$ cat src/rtl/vga_fb_arbiter_if.sv
// Bus bundle for the framebuffer arbiter: scanout pixel stream, CPU write
// port and the single-port framebuffer RAM port.
interface vga_fb_arbiter_if #(
  parameter int ADDR_W = 19,
  parameter int DATA_W = 8
);
  logic              frame_start;
  logic              pix_pop;
  logic [DATA_W-1:0] pix_data;
  logic              pix_valid;
  logic              underrun;
  logic              cpu_req;
  logic [ADDR_W-1:0] cpu_addr;
  logic [DATA_W-1:0] cpu_wdata;
  logic              cpu_gnt;
  logic              mem_en;
  logic              mem_we;
  logic [ADDR_W-1:0] mem_addr;
  logic [DATA_W-1:0] mem_wdata;
  logic [DATA_W-1:0] mem_rdata;

  modport slave (
    input  frame_start, pix_pop, cpu_req, cpu_addr, cpu_wdata, mem_rdata,
    output pix_data, pix_valid, underrun, cpu_gnt,
           mem_en, mem_we, mem_addr, mem_wdata
  );

  modport master (
    output frame_start, pix_pop, cpu_req, cpu_addr, cpu_wdata, mem_rdata,
    input  pix_data, pix_valid, underrun, cpu_gnt,
           mem_en, mem_we, mem_addr, mem_wdata
  );
endinterface

$ cat src/rtl/vga_fb_arbiter.sv
// Framebuffer arbiter: shares one single-port RAM between scanout prefetch
// reads and CPU pixel writes. Scanout is decoupled through a small FIFO so
// the pixel side never stalls on arbitration. Runs entirely on vgaclk.
//
// Arbitration decision (combinational, one access per cycle)
//   decision  | meaning
//   ARB_IDLE  | no RAM access this cycle
//   ARB_READ  | prefetch read at r_rd_addr
//   ARB_WRITE | CPU write, cpu_gnt pulses
module vga_fb_arbiter #(
  parameter int H_RES      = 640,
  parameter int V_RES      = 480,
  parameter int ADDR_W     = 19,
  parameter int DATA_W     = 8,
  parameter int FIFO_DEPTH = 16,
  parameter int LOW_WATER  = 4
) (
  input logic             clk,
  input logic             rst_n,
  vga_fb_arbiter_if.slave bus
);
  localparam int PIX = H_RES * V_RES;
  localparam int PW  = $clog2(FIFO_DEPTH);
  localparam int CW  = PW + 1;

  typedef enum logic [1:0] {ARB_IDLE, ARB_READ, ARB_WRITE} arb_e;

  logic              r_active;
  logic              r_inflight;
  logic              r_drop;
  logic              r_underrun;
  logic [ADDR_W-1:0] r_rd_addr;
  logic [CW-1:0]     r_count;
  logic [PW-1:0]     r_wptr;
  logic [PW-1:0]     r_rptr;
  logic [DATA_W-1:0] r_fifo [FIFO_DEPTH];

  arb_e              w_arb;
  logic [CW:0]       w_occ;
  logic              w_push;
  logic              w_pop;
  logic              w_empty;

  // Occupancy counts the read still in flight so the FIFO can never overflow.
  assign w_occ   = {1'b0, r_count} + {{CW{1'b0}}, r_inflight};
  assign w_empty = (r_count == '0);
  // A return arriving in a frame_start cycle belongs to the old frame.
  assign w_push  = r_inflight && !r_drop && !bus.frame_start;
  assign w_pop   = bus.pix_pop && !w_empty && !bus.frame_start;

  // Arbitration: refill below the low-water mark, then writes, then top-up.
  always_comb begin
    w_arb = ARB_IDLE;
    if (r_active) begin
      if (bus.frame_start) begin
        if (bus.cpu_req) w_arb = ARB_WRITE;
      end else if (w_occ < (CW+1)'(LOW_WATER)) begin
        w_arb = ARB_READ;
      end else if (bus.cpu_req) begin
        w_arb = ARB_WRITE;
      end else if (w_occ < (CW+1)'(FIFO_DEPTH)) begin
        w_arb = ARB_READ;
      end
    end
  end

  // RAM port and handshake outputs follow the decision combinationally.
  always_comb begin
    bus.mem_en    = (w_arb != ARB_IDLE);
    bus.mem_we    = (w_arb == ARB_WRITE);
    bus.cpu_gnt   = (w_arb == ARB_WRITE);
    bus.mem_addr  = '0;
    bus.mem_wdata = '0;
    if (w_arb == ARB_WRITE) begin
      bus.mem_addr  = bus.cpu_addr;
      bus.mem_wdata = bus.cpu_wdata;
    end else if (w_arb == ARB_READ) begin
      bus.mem_addr  = r_rd_addr;
    end
  end

  assign bus.pix_valid = !w_empty;
  assign bus.pix_data  = w_empty ? '0 : r_fifo[r_rptr];
  assign bus.underrun  = r_underrun;

  // Control state: scan address, FIFO pointers/count, in-flight tracking.
  // r_active holds off the first read until the cycle after reset release.
  always_ff @(posedge clk or negedge rst_n) begin
    if (!rst_n) begin
      r_active   <= 1'b0;
      r_inflight <= 1'b0;
      r_drop     <= 1'b0;
      r_underrun <= 1'b0;
      r_rd_addr  <= '0;
      r_count    <= '0;
      r_wptr     <= '0;
      r_rptr     <= '0;
    end else begin
      r_active   <= 1'b1;
      r_inflight <= (w_arb == ARB_READ);
      r_drop     <= bus.frame_start && r_inflight && (w_arb == ARB_READ);
      if (bus.pix_pop && w_empty && !bus.frame_start) r_underrun <= 1'b1;
      if (bus.frame_start) begin
        r_rd_addr <= '0;
        r_count   <= '0;
        r_wptr    <= '0;
        r_rptr    <= '0;
      end else begin
        if (w_arb == ARB_READ)
          r_rd_addr <= (r_rd_addr == ADDR_W'(PIX-1)) ? '0 : r_rd_addr + 1'b1;
        if (w_push) r_wptr <= r_wptr + 1'b1;
        if (w_pop)  r_rptr <= r_rptr + 1'b1;
        if (w_push && !w_pop)      r_count <= r_count + 1'b1;
        else if (!w_push && w_pop) r_count <= r_count - 1'b1;
      end
    end
  end

  // FIFO storage: read data lands one cycle after the read was issued.
  always_ff @(posedge clk) begin
    if (w_push) r_fifo[r_wptr] <= bus.mem_rdata;
  end
endmodule

$ cat src/flat_wrapper.sv
// flat-port wrapper written by rule: the top's interface ports become plain ports
module vga_fb_arbiter_flat 
#(
  parameter int H_RES      = 640,
  parameter int V_RES      = 480,
  parameter int ADDR_W     = 19,
  parameter int DATA_W     = 8,
  parameter int FIFO_DEPTH = 16,
  parameter int LOW_WATER  = 4
)
  (clk, rst_n, bus_frame_start, bus_pix_pop, bus_cpu_req, bus_cpu_addr, bus_cpu_wdata, bus_mem_rdata, bus_pix_data, bus_pix_valid, bus_underrun, bus_cpu_gnt, bus_mem_en, bus_mem_we, bus_mem_addr, bus_mem_wdata);
  vga_fb_arbiter_if #(.ADDR_W(ADDR_W), .DATA_W(DATA_W)) bus_i ();
  input logic clk;
  input logic rst_n;
  input wire logic [$bits(bus_i.frame_start)-1:0] bus_frame_start;
  input wire logic [$bits(bus_i.pix_pop)-1:0] bus_pix_pop;
  input wire logic [$bits(bus_i.cpu_req)-1:0] bus_cpu_req;
  input wire logic [$bits(bus_i.cpu_addr)-1:0] bus_cpu_addr;
  input wire logic [$bits(bus_i.cpu_wdata)-1:0] bus_cpu_wdata;
  input wire logic [$bits(bus_i.mem_rdata)-1:0] bus_mem_rdata;
  output wire logic [$bits(bus_i.pix_data)-1:0] bus_pix_data;
  output wire logic [$bits(bus_i.pix_valid)-1:0] bus_pix_valid;
  output wire logic [$bits(bus_i.underrun)-1:0] bus_underrun;
  output wire logic [$bits(bus_i.cpu_gnt)-1:0] bus_cpu_gnt;
  output wire logic [$bits(bus_i.mem_en)-1:0] bus_mem_en;
  output wire logic [$bits(bus_i.mem_we)-1:0] bus_mem_we;
  output wire logic [$bits(bus_i.mem_addr)-1:0] bus_mem_addr;
  output wire logic [$bits(bus_i.mem_wdata)-1:0] bus_mem_wdata;
  assign bus_i.frame_start = bus_frame_start;
  assign bus_i.pix_pop = bus_pix_pop;
  assign bus_i.cpu_req = bus_cpu_req;
  assign bus_i.cpu_addr = bus_cpu_addr;
  assign bus_i.cpu_wdata = bus_cpu_wdata;
  assign bus_i.mem_rdata = bus_mem_rdata;
  assign bus_pix_data = bus_i.pix_data;
  assign bus_pix_valid = bus_i.pix_valid;
  assign bus_underrun = bus_i.underrun;
  assign bus_cpu_gnt = bus_i.cpu_gnt;
  assign bus_mem_en = bus_i.mem_en;
  assign bus_mem_we = bus_i.mem_we;
  assign bus_mem_addr = bus_i.mem_addr;
  assign bus_mem_wdata = bus_i.mem_wdata;
  vga_fb_arbiter #(.H_RES(H_RES), .V_RES(V_RES), .ADDR_W(ADDR_W), .DATA_W(DATA_W), .FIFO_DEPTH(FIFO_DEPTH), .LOW_WATER(LOW_WATER)) u_core (.clk(clk), .rst_n(rst_n), .bus(bus_i));
endmodule
$ cat config.mk
export PLATFORM = asap7
export DESIGN_NAME = vga_fb_arbiter_flat
export DESIGN_NICKNAME = d
export VERILOG_FILES = /design/src/rtl/vga_fb_arbiter_if.sv /design/src/rtl/vga_fb_arbiter.sv /design/src/flat_wrapper.sv
export SDC_FILE = /design/constraint.sdc
export NUM_CORES = 1
export LEC_CHECK = 0
export ABC_CLOCK_PERIOD_IN_PS = 550
export BUFFER_PORTS_ARGS = -buffer_cell BUFx2_ASAP7_75t_R
export CAP_MARGIN = 20
export CORE_MARGIN = 0.75
export CORE_UTILIZATION = 50
export CORNER = TC
export DETAILED_ROUTE_END_ITERATION = 6
export PLACE_DENSITY = 0.77
export SETUP_SLACK_MARGIN = 50.0
export SLEW_MARGIN = 20
export SYNTH_ARGS = -nofsm -noshare
export SYNTH_HDL_FRONTEND = slang
export SYNTH_SLANG_ARGS = --single-unit
export TNS_END_PERCENT = 10
$ cat constraint.sdc
# times in ps, capacitances in fF
create_clock -name clk -period 550 [get_ports clk]
set_input_delay 110 -clock clk [delete_from_list [all_inputs] [get_ports clk]]
set_output_delay 110 -clock clk [all_outputs]
set_load 10 [all_outputs]
==> results.md <==
* Status: finished clean
* Layout Cells excl Fill at 1180
* Slew headroom at 0.455
* Mapped cell area at 123 sq um
* Placeable Area at 241 sq um
* CTS Buf Count at 17
* Max Buffers Root-to-Sink at 2
* CP Class: flop to primary output
* R2r setup slk at 162 ps
* Worst vdd ir at 4.51 mV
* Largest net degree at the start of global routing at 71
* Count of unique library cells instantiated by Yosys at 38
* CTS tree: done
* H-tree levels at 4
* Compound-Gate Fraction of Synth Area at 0.230
* Post-DP HPWL at 1.66 mm
* Syn avg cell area at 0.126 sq um
* I/O Buffers at 79
* Post-synthesis adder-cell area fraction at 0.00272
* Starting Density at 0.511
* R2R Path Start: u_core.r_count[0]
* Final Power at 1.14 mW
* DR WL/cell at 2.20 microns
* Clock Pin Slew Worst Setup and Hold Paths at 19 ps
* Arrival time worst endpoint at 387 ps
* Residual DRC at 0
* Fin crit period at 497 ps
* Vias in the first global route at 7930
* Worst-Skew Late Latency at 89 ps
* Max capacitance violation total at 0
* Fraction of layout cells with a size suffix above 1 at 0.362
* Startpoint types: flop
* Hold_ws at 43.6 ps
* CTS Hold Bufs at 0
* Final cell utilization of the core at 0.571
* Root Driver: BUFx4
* Top Layer Used: M5
* Setup WS pre-CTS at 94.3 ps
* Maximum clock frequency at 2.01 GHz
* Die area at 296 sq um
* Vias per cell at 7.67
* DR vias at 9045
* Placed insts at 1137
* Xor and xnor area share after synthesis at 0.0182
* Initial DRT Pass Iterations at 4
* Crit Path Max Fanout at 20
* Setup violators final at 0
* Final number of hold-violating endpoints at 0
* RSZ-0062 raised after global routing: yes
* Area growth from synthesis to layout at 11.5%
* Total wire length at 2.60 mm
* Period utilization at 0.904
* First-pass GRT wire length at 4.00 mm
* Hold Path Class: input pin to asynchronous set/reset pin
* Worst path required time at 440 ps
* Die H at 17.2 microns
* Nets at 1094
* Largest family of logic cells by synthesized area: simple AND/OR/NAND/NOR gates
* Grt total ovfl at 0
* Min setup slack post-route at 52.6 ps
* DRT antenna net count at 0
* Starting DRT DRC Count at 233
* Final Skew at 9.64 ps
* Setup TNS at 0 ps
* Area after DPL at 129 sq um
* PwrDens at 8280 mW/mm^2
* Ports at 80
* M2 Wirelength at 1.06 mm
* Synth Register Bits at 163
* Mapped Cells at 976
* Simple-gate area share of the yosys netlist at 0.254
* Final slew viol count at 0
* M4 wire length at 240 microns
* # diodes at 0
* R2r worst-path depth at 11
* Fin area at 138 sq um
* M3 WL post-DR at 1.25 mm
* Crit end category: primary output
* Seq/Total Area, Yosys at 0.410
* Placer Congestion at 0.568
* Worst Tran Pin Value at 174 ps
* FP Rows at 57
* Clock sinks at 163
* Synthesis Warnings at 1
* LEAKAGE at 125 nW
* FILL cells at 1229
* Overall routing resource usage at 0.103
* Synth Flop Type: DFFHQNx1
* FF-to-FF End: u_core.r_count[3]
* Width of the die at 17.2 microns
* Post-synth ARST share at 0.215
[cells in the final DEF (no fill, tap or decap), drive strengths merged]
cell,netlist,routed
OA211,70,71
XOR2,3,3
AND2,25,25
AO22,1,1
MAJ,1,1
FA,1,1
AO221,1,1
OA21,124,124
DFFASRHQN,35,35
AND5,5,5
TIEHI,1,36
OR3,50,50
NAND2,179,179
AND4,3,3
OR4,13,13
NOR2,11,11
OA22,1,1
INV,101,107
AO21,45,45
AND3,50,50
BUF,77,116
OR2,7,7
AOI211,1,1
CKINVDC,0,9
OR5,5,5
AO32,18,18
XNOR2,11,11
OAI21,5,5
NOR3,1,1
DFFHQN,128,128
AOI21,3,3
[critical path, stage by stage, from the launching register on]
cell and delay [ps]:
DFFASRHQNx1 70, BUFx3 25, AND3x1 32, AO22x1 40
BUFx4f 35, AND3x1 37, AO21x1 20, BUFx2 37
[cell families (layout without fill, tap and decap cells)]
family | count (synthesis) | count (layout)
DFF | 163 | 163
and+or+nand+nor | 349 | 349
other | 1 | 36
xor gates and xnor gates | 14 | 14
buffers and inverters | 178 | 232
adders and majority gates | 2 | 2
AOI/OAI and AO/OA | 269 | 270
[final cells by class]
| class | count | area, sq um | share of cell area |
|---|---|---|---|
| Tap cell | 114 | 3.32 | 0.0242 |
| Clock buffer | 17 | 3.37 | 0.0245 |
| Inverter | 101 | 4.48 | 0.0326 |
| Multi-Input combinational cell | 635 | 62.4 | 0.454 |
| Timing Repair Buffer | 99 | 8.00 | 0.0582 |
| Tie cell | 36 | 1.57 | 0.0115 |
| Sequential cell | 163 | 50.6 | 0.368 |
| Clock inverter | 15 | 3.75 | 0.0273 |
[cell usage after synthesis, drive strengths merged, types with 3 or more instances]
cell       number  area, sq um
OR4            13         1.36
BUF            77         5.95
OA21          124         12.7
AO21           45         3.94
AO32           18         2.10
INV           101         4.45
OA211          70         8.16
XNOR2          11         1.76
AND3           50         4.42
OAI21           5        0.583
DFFHQN        128         37.3
AND2           25         2.19
NOR2           11        0.962
OR5             5        0.598
DFFASRHQN      35         13.3
NAND2         179         15.7
AND5            5        0.583
OR2             7        0.612
XOR2            3        0.481
OR3            50         4.37
AND4            3        0.306
AOI21           3        0.350
[where the power goes]
part / leakage, nW / internal [mW] / switching (mW)
clock network: 7.87 / 0.152 / 0.174
registers: 33.1 / 0.366 / 0.0193
logic: 84.2 / 0.187 / 0.239
total: 125 / 0.706 / 0.433
[worst max-delay path by stage]
stage,start,end,depth (start not counted)
2_1_floorplan,bus_frame_start,bus_mem_addr[15],6
3_3_place_gp,bus_frame_start,bus_mem_en,7
3_5_place_dp,u_core.r_count[0],bus_mem_en,6
4_1_cts,u_core.r_inflight,bus_mem_addr[15],7
5_1_grt,u_core.r_inflight,bus_mem_addr[15],7
6_report,u_core.r_count[3],bus_mem_addr[15],7
[per-layer routing]
metal	up-vias	global-route usage
M5	0	0.0222
M1	3423	-
M3	599	0.204
M4	43	0.0240
M2	4980	0.253
M6	0	0
M7	-	0
[registers in the layout, indices dropped and copies added (netlist names)]
name,count
u_core.r_count,5
u_core.bus.underrun,1
u_core.r_rptr,4
u_core.r_rd_addr,19
u_core.r_wptr,4
u_core.r_active,1
u_core.r_inflight,1
u_core.r_fifo,128
[repair_timing]
action | CTS | global route
setup buffers | 3 | 5
resized for setup | 5 | 11
gates cloned | 1 | 2
endpoints found under the setup margin | 11 | 21
pin swaps | 1 | 5
Note: power is estimated with default switching activity, not from simulation.
